[config.mk]
export PLATFORM = ihp-sg13g2
export DESIGN_NAME = match_rate_monitor
export DESIGN_NICKNAME = d
export VERILOG_FILES = /design/src/rtl/fsm_pkg.sv /design/src/rtl/window_timer.sv /design/src/rtl/match_rate_monitor.sv
export SDC_FILE = /design/constraint.sdc
export NUM_CORES = 1
export LEC_CHECK = 0
export BUFFER_PORTS_ARGS = -buffer_cell sg13g2_buf_2
export CORE_ASPECT_RATIO = 0.8
export CORE_MARGIN = 20
export CORE_UTILIZATION = 58
export CTS_CLUSTER_SIZE = 7
export DETAILED_ROUTE_END_ITERATION = 16
export GPL_TIMING_DRIVEN = 0
export PLACE_DENSITY = 0.81
export SLEW_MARGIN = 20
export SYNTH_ARGS = -nofsm -noshare
export SYNTH_HDL_FRONTEND = slang
export SYNTH_SLANG_ARGS = --single-unit
export TNS_END_PERCENT = 20
[constraint.sdc]
create_clock -name CLK -period 1.2 [get_ports CLK]
set_input_delay 0.18 -clock CLK [delete_from_list [all_inputs] [get_ports CLK]]
set_output_delay 0.18 -clock CLK [all_outputs]
set_load 0.01 [all_outputs]
[src/rtl/fsm_pkg.sv]
// State encoding shared by the sequence-detector family of blocks.
package fsm_pkg;

  typedef enum logic {
    IDLE = 1'b0,
    RUN  = 1'b1
  } state_t;

endpackage

[src/rtl/window_timer.sv]
// Free-running window timer: counts 0 .. WINDOW-1 while enabled, flags the last cycle.
module window_timer #(
  parameter int WIN_W  = 16,
  parameter int WINDOW = 1000
) (
  input  logic CLK,
  input  logic RST,
  input  logic en,
  input  logic clr,
  output logic last
);

  localparam logic [WIN_W-1:0] LAST_VAL = WIN_W'(WINDOW - 1);

  logic [WIN_W-1:0] timer;

  assign last = (timer == LAST_VAL);

  // Wraps straight back to 0 after the last cycle so windows abut with no gap.
  always_ff @(posedge CLK or posedge RST) begin
    if (RST) begin
      timer <= '0;
    end else if (clr) begin
      timer <= '0;
    end else if (en) begin
      timer <= last ? '0 : timer + WIN_W'(1);
    end
  end

endmodule

[src/rtl/match_rate_monitor.sv]
// Counts Match pulses per fixed window, posts each window count through a
// one-deep valid/ready register and raises Alarm when a window reaches THRESH.
module match_rate_monitor #(
  parameter int CNT_W  = 8,
  parameter int WIN_W  = 16,
  parameter int WINDOW = 1000,
  parameter int THRESH = 4
) (
  input  logic             CLK,
  input  logic             RST,
  input  logic             Match,
  input  logic             Enable,
  input  logic             Rd_Ready,
  output logic             Rd_Valid,
  output logic [CNT_W-1:0] Rd_Count,
  output logic             Rd_Drop,
  output logic             Alarm
);

  import fsm_pkg::*;

  localparam logic [CNT_W-1:0] CNT_MAX = '1;

  state_t           state;
  state_t           state_nxt;
  logic             run_en;
  logic             tmr_last;
  logic [CNT_W-1:0] count;
  logic [CNT_W-1:0] closing;
  logic             close_evt;
  logic             load_evt;
  logic             xfer_evt;

  always_ff @(posedge CLK or posedge RST) begin
    if (RST) begin
      state <= IDLE;
    end else begin
      state <= state_nxt;
    end
  end

  always_comb begin
    state_nxt = state;
    case (state)
      IDLE:    if (Enable)  state_nxt = RUN;
      RUN:     if (!Enable) state_nxt = IDLE;
      default: state_nxt = IDLE;
    endcase
  end

  // Counting happens only on edges that stay in RUN; the entry edge is not counted.
  always_comb begin
    run_en = (state == RUN) && Enable;
  end

  window_timer #(
    .WIN_W  (WIN_W),
    .WINDOW (WINDOW)
  ) u_timer (
    .CLK  (CLK),
    .RST  (RST),
    .en   (run_en),
    .clr  (!run_en),
    .last (tmr_last)
  );

  assign closing   = (Match && (count != CNT_MAX)) ? count + CNT_W'(1) : count;
  assign close_evt = run_en && tmr_last;
  assign xfer_evt  = Rd_Valid && Rd_Ready;
  assign load_evt  = close_evt && (!Rd_Valid || Rd_Ready);

  always_ff @(posedge CLK or posedge RST) begin
    if (RST) begin
      count <= '0;
    end else if (!run_en || tmr_last) begin
      count <= '0;
    end else begin
      count <= closing;
    end
  end

  // A close that finds the register full and unaccepted loses its value and marks Rd_Drop.
  always_ff @(posedge CLK or posedge RST) begin
    if (RST) begin
      Rd_Valid <= 1'b0;
      Rd_Count <= '0;
      Rd_Drop  <= 1'b0;
      Alarm    <= 1'b0;
    end else begin
      if (load_evt) begin
        Rd_Valid <= 1'b1;
        Rd_Count <= closing;
      end else if (xfer_evt) begin
        Rd_Valid <= 1'b0;
      end
      if (close_evt && !load_evt) begin
        Rd_Drop <= 1'b1;
      end
      if (close_evt) begin
        Alarm <= (int'(closing) >= THRESH);
      end
    end
  end

endmodule

==> metrics.txt, run 1 <==
average vias per placed instance 6.45; net count reported at finish 216; synthesized area per cell 18.6 um2; wirelength, routed 5.44 mm; Setup Total Neg Slack 0 ns; synth top area cells dfrbpq_1 (57%), nor2_1 (6.3%), o21ai_1 (4.7%), mux2_1 (3.5%), xnor2_1 (3.3%); maximum capacitance violations 0; most instantiated flip-flop cell in the synthesis netlist dfrbpq_1; maximum clock path buffer count 2; P_leak 104 nW; vias in the first global route 1384; critical setup path kind flop to flop; cts bufs inserted 9; startpoint types flop; sequential fraction of the synthesis area 57.1%; # clock sinks 36; Post-Route Skew 0.00587 ns; antenna violations before repair 0; site row count 16; WL/cell 25.6 um; period utilization 97.6%; Post-DP HPWL 3.72 mm; cell type with the largest total area after synthesis dfrbpq_1; diode count 0; number of well taps 0; count of H-tree levels built during CTS 3; wire length on Metal3 2.47 mm; Die Width 122 um; Post-Place Setup Slack -0.160 ns; data required time of the critical path 1.31 ns; post-synthesis instance area 0.00309 mm2; post-synthesis cell count 166; Commonest cells post-synth dfrbpq_1 (36), nor2_1 (27), o21ai_1 (16); routed length on Metal4 184 um; max-fanout violation count 0; cell at the root of the clock tree buf_4; Yosys top cell area share 57.1%; Hold/Removal Path Class input port to flop; overall fraction of global-route tracks in use 6.12%; final total power 0.00225 W; number of pins exceeding their max-slew limit in the final report 0; fraction of final layout cells with drive strength greater than 1 22.5%; Arr. time, crit path 1.28 ns; Final Cell Area 0.00358 mm2; net count after synthesis 171; number of hold violations in the final report 0; final critical path time including I/O delays and setup 1.17 ns; I/O pins 16; overflow left after global routing 0; setup violation total in the final timing report 0; Placement Cell Area 0.00328 mm2; clock latency at the later pin of the worst-skew pair 0.22 ns; crit path max fanout 8; maximum number of pins on one net before global-route repair 9; number of buffers inserted by port buffering 15; Initial Utilization 62.9%; area grow syn2layout 16.0%; DRC marker count from the first detailed-route iteration 107; chip height 105 um; global-route wire length before repair 8.63 mm; number of different library cells in the post-synthesis netlist 28; Synth warnings 1; fmax 854 MHz; synthesized flop and latch total 36; DRC 0; routability congestion estimate from global placement 0.489; CP endpoint kind flop; clock transition at the register clock pins on the worst setup and hold paths after CTS 0.04 ns; actual slew at the worst max-slew pin 0.278 ns; total number of vias 1373; DIE AREA 0.0128 mm2; most repeated cell in the gate-level netlist after synthesis dfrbpq_1; peak supply drop 0.00493 V; CTS tree built; areal power density over the cells 629 mW/mm2; result of the run complete, no violations; hold slack final 0.0645 ns; Max-Slew Margin vs Limit 88.9%; count of TritonRoute iterations in the first routing pass 4; slack of the critical path 0.0284 ns; wire length on Metal2 2.79 mm; placeable core region 0.00491 mm2; remaining number of nets flagged by the antenna check after routing 0
-- registers in the layout (all words and copies together), names as in the netlist --
signal and count:
Rd_Valid 1, Rd_Drop 1, state 1, count 8
u_timer.timer 16, Alarm 1, Rd_Count 8
-- cell families (layout without fill, tap and decap cells) --
logic type | after synthesis | after routing | synth area share [%]
buffers and inverters | 8 | 55 | 1.94
and+or+nand+nor | 80 | 80 | 24.3
xor gates and xnor gates | 14 | 14 | 6.58
muxes | 6 | 6 | 3.53
DFF | 36 | 36 | 57.1
AOI/OAI and AO/OA | 22 | 22 | 6.58
-- layer usage --
| layer | track usage (%) | vias to the layer above | share of wire [%] |
|---|---|---|---|
| Metal1 | - | 702 | - |
| Metal2 | 14.3 | 633 | 51 |
| Metal3 | 10.4 | 38 | 45 |
| Metal4 | 0.261 | 0 | 3.4 |
| Metal5 | 0 | - | 0 |
-- cell usage in the layout, fill, tap and decap left out, drive strengths merged --
master,n
a21o,1
a21oi,5
and2,7
and3,2
and4,4
buf,47
dfrbpq,36
inv,8
mux2,6
nand2,5
nand2b,4
nand3,8
nand3b,1
nand4,9
nor2,28
nor2b,1
nor3,3
nor4,6
o21ai,16
or2,2
xnor2,7
xor2,7
-- cell type report --
cell class	count	area (um2)
buffer	4	38.1
multi-input combinational	122	1290
inverter	4	21.8
clock buffer	9	131
fill	207	1320
clock inverter	4	21.8
sequential	36	1780
timing repair buffer	34	301
-- metrics by stage --
step,cells,util (%)
after global placement,181,65.7
after detailed placement,189,66.9
after floorplan,166,-
after global routing,213,73.0
final,213,73.0
after CTS,210,72.0
-- worst max-delay path: stages (launching register included) --
cell      delay [ns]
dfrbpq_2        0.22
and4_2          0.18
nand4_1         0.11
buf_2           0.11
buf_4           0.08
buf_8           0.08
nor2_2          0.09
mux2_1          0.18
-- path summary, 6_finish.rpt --
path                                            start                 endpoint  slack [ns]  cells past startpoint
hold reg to reg               Rd_Count[0]$_DFFE_PP0P_  Rd_Count[0]$_DFFE_PP0P_        0.30                      2
min in group asynchronous                         RST       count[5]$_DFF_PP0_        0.21                      2
setup reg to reg           u_timer.timer[2]$_DFF_PP0_  Rd_Count[3]$_DFFE_PP0P_        0.03                      7
hold / removal                                 Enable          state$_DFF_PP0_        0.06                      1
setup / recovery           u_timer.timer[2]$_DFF_PP0_  Rd_Count[3]$_DFFE_PP0P_        0.03                      7
max in group asynchronous                         RST      Rd_Drop$_DFFE_PP0P_        0.45                      4
-- what timing repair did --
item | 4_1_cts | 5_1_grt
pin swaps | 3 | 3
endpoints found under the setup margin | 20 | 20
resized for setup | 14 | 3
hold buffers | 0 | 0
setup buffers | 8 | 3
-- where the power goes --
group	switching [W]	total, W	internal (W)
Clock	0.000285	0.000570	0.000285
Sequential	0.00000271	0.00163	0.00163
Combinational	0.0000374	0.0000535	0.0000161
Power figures use the tool's default switching activity.
==> run 2, diff against run 1 <==
--- a/config.mk
+++ b/config.mk
@@ -7,8 +7,8 @@
 export LEC_CHECK = 0
 export BUFFER_PORTS_ARGS = -buffer_cell sg13g2_buf_2
 export CORE_ASPECT_RATIO = 0.8
-export CORE_MARGIN = 20
 export CORE_UTILIZATION = 58
+export CTS_BUF_LIST = sg13g2_buf_8 sg13g2_buf_16
 export CTS_CLUSTER_SIZE = 7
 export DETAILED_ROUTE_END_ITERATION = 16
 export GPL_TIMING_DRIVEN = 0
==> run 2 against run 1 <==
Highest routed layer unchanged. Via count shrank 0.22%. Setup slack gained 0.016 ns. First-iteration DRC count shrank 54%. Critical endpoint unchanged. Critical path depth shrank 1. Final cell count is the same.
==> metrics.txt, run 2 (synthesized netlist as in run 1, its figures left out) <==
crit path max fanout 8 (unchanged); diode count 0 (unchanged); instance count on the critical path 6 (-1); Setup Total Neg Slack 0 ns (unchanged); # clock sinks 36 (unchanged); overflow left after global routing 0 (unchanged); maximum number of pins on one net before global-route repair 9 (unchanged); antenna violations before repair 0 (unchanged); fraction of final layout cells with drive strength greater than 1 22.1% (-0.47 points); max FFs per register 16 (unchanged); Max-Slew Margin vs Limit 87.5% (-1.4 points); Switching Share 14.2% (-0.29 points); actual slew at the worst max-slew pin 0.312 ns (+0.0341 ns); cts bufs inserted 9 (unchanged); total number of vias 1370 (-0.22%); setup violation total in the final timing report 0 (unchanged); number of buffers inserted by port buffering 15 (unchanged); Post-Route Skew 0.00284 ns (-0.00303 ns); Cell Int Power 0.00221 W (+15%); period utilization 96.3% (-1.3 points); vias in the first global route 1393 (+0.65%); number of hold violations in the final report 0 (unchanged); largest delay contributor family on the critical path simple AND/OR/NAND/NOR gates; DRC 0 (unchanged); net count reported at finish 216 (unchanged); Combinational Power Share 2.0% (-0.4 points); crit path cell chain and4_2 -> nand4_1 -> buf_4 -> buf_8 -> nor2_2 -> mux2_1; maximum clock path buffer count 2 (unchanged); hold_buf cts 0 (unchanged); reg-to-reg setup timing slack 0.04 ns (+0.02 ns); setup repair after global routing missed its margin yes; count of TritonRoute iterations in the first routing pass 4 (unchanged); Hold/Removal Path Class input port to flop; startpoint types flop; remaining number of nets flagged by the antenna check after routing 0 (unchanged); Die Width 117 um (-4.1%); clock latency at the later pin of the worst-skew pair 0.17 ns (-0.05 ns); delay contributed by the slowest stage of the critical path 0.20 ns (-0.02 ns); Initial Utilization 62.9% (unchanged); placeable core region 0.00491 mm2 (unchanged); result of the run complete, no violations; reg2reg path depth 6 (-1); proportion of power drawn by flip-flops and latches 63.6% (-8.7 points); P_leak 105 nW (+0.66%); maximum capacitance violations 0 (unchanged); CTS tree built; overall fraction of global-route tracks in use 6.54% (+0.42 points); DRC marker count from the first detailed-route iteration 49 (-54%); Crit Reg-Reg Startpoint u_timer.timer[1]$_DFF_PP0_; largest registers u_timer.timer (16), Rd_Count (8), count (8); clock transition at the register clock pins on the worst setup and hold paths after CTS 0.03 ns (about the same); global-route wire length before repair 8.32 mm (-3.7%); Clock Power Share 34.4% (+9.1 points); WL/cell 23.6 um (-7.5%); peak supply drop 0.00571 V (+16%); wirelength, routed 5.03 mm (-7.5%); total buffers and inverters traversed by the critical path 2 (-1); count of H-tree levels built during CTS 3 (unchanged); Post-DP HPWL 3.47 mm (-6.7%); endpoint of the lowest-slack register-to-register path Rd_Count[3]$_DFFE_PP0P_; cell at the root of the clock tree buf_8; most common library cell in the layout ignoring fill and taps nor2_1; fmax 865 MHz (+1.3%); number of well taps 0 (unchanged); areal power density over the cells 704 mW/mm2 (+12%); switching component of the power 0.000364 W (+12%); worst hold path startpoint Enable; routability congestion estimate from global placement 0.472 (-3.4%); top library cells by usage in the layout, fill and taps aside nor2_1 (26), dfrbpq_1 (25), buf_1 (18); max-fanout violation count 0 (unchanged); number of pins exceeding their max-slew limit in the final report 0 (unchanged); site row count 16 (unchanged); data required time of the critical path 1.25 ns (-0.06 ns); average vias per placed instance 6.43 (-0.22%); I/O pins 16 (unchanged); chip height 100 um (-4.7%); slowest cell on the critical path dfrbpq_2; CP endpoint kind flop; DIE AREA 0.0117 mm2 (-8.7%); final total power 0.00257 W (+14%); Crit. Startpoint u_timer.timer[1]$_DFF_PP0_; area grow syn2layout 18.4%; critical path capture point Rd_Count[3]$_DFFE_PP0P_; final critical path time including I/O delays and setup 1.16 ns (-0.0156 ns); critical setup path kind flop to flop; Arr. time, crit path 1.21 ns (-0.07 ns); register name with the most flops u_timer.timer
-- run 2: per-layer routing --
layer / wire, um / part of all wire (%) / global-route usage (%) / vias up
Metal1: - / - / - / 704
Metal2: 2480 / 49 / 15.3 / 624
Metal3: 2370 / 47 / 10.9 / 42
Metal4: 191 / 3.8 / 0.784 / 0
Metal5: 0 / 0 / 0 / -
-- run 2: metrics by stage --
| stage | utilization, % | setup WS, ns | hold slack (ns) | cells | cell area (um2) |
|---|---|---|---|---|---|
| floorplan | - | 0.121 | 0.212 | 166 | 3090 |
| global route | 74.5 | -0.0250 | 0.107 | 213 | 3660 |
| finish | 74.5 | 0.0439 | 0.115 | 213 | 3660 |
| CTS | 72.6 | 0.0110 | 0.108 | 205 | 3560 |
| detailed placement | 66.9 | -0.160 | 0.284 | 189 | 3280 |
| global placement | 65.7 | -0.0680 | 0.283 | 181 | 3220 |
-- run 2: worst min-delay path by stage --
stage          cells past startpoint                 endpoint
6_report                           1          state$_DFF_PP0_
5_1_grt                            1          state$_DFF_PP0_
4_1_cts                            1          state$_DFF_PP0_
3_5_place_dp                       2  Rd_Count[1]$_DFFE_PP0P_
3_3_place_gp                       1          state$_DFF_PP0_
2_1_floorplan                      0          state$_DFF_PP0_
-- run 2: final cells by class --
cell class / count / area [um2]
multi-input cells: 122 / 1280
clock inverters: 4 / 21.8
plain buffers: 3 / 30.8
fillers: 193 / 1250
repair buffers: 35 / 307
inverters: 4 / 21.8
clock buffers: 9 / 212
flip-flops and latches: 36 / 1780
-- run 2: power groups by stage --
stage               Combinational (W)  Sequential (W)  Clock [W]
floorplan                   0.0000274         0.00165          0
global placement            0.0000397         0.00165          0
detailed placement          0.0000459         0.00165          0
CTS                         0.0000466         0.00164   0.000897
global route                0.0000577         0.00164   0.000952
finish                      0.0000509         0.00164   0.000885
-- run 2: worst register-to-register path: stages, from the launching register on --
cell and delay, ns:
dfrbpq_2 0.20, and4_2 0.20, nand4_1 0.16, buf_4 0.12, buf_8 0.08, nor2_2 0.09
mux2_1 0.18
-- run 2: repair_timing --
item | in CTS | in global routing
resized for setup | 7 | 12
hold endpoints to repair | 0 | 0
setup buffers | 3 | 9
endpoints found under the setup margin | 20 | 17
pin swaps | 3 | 4
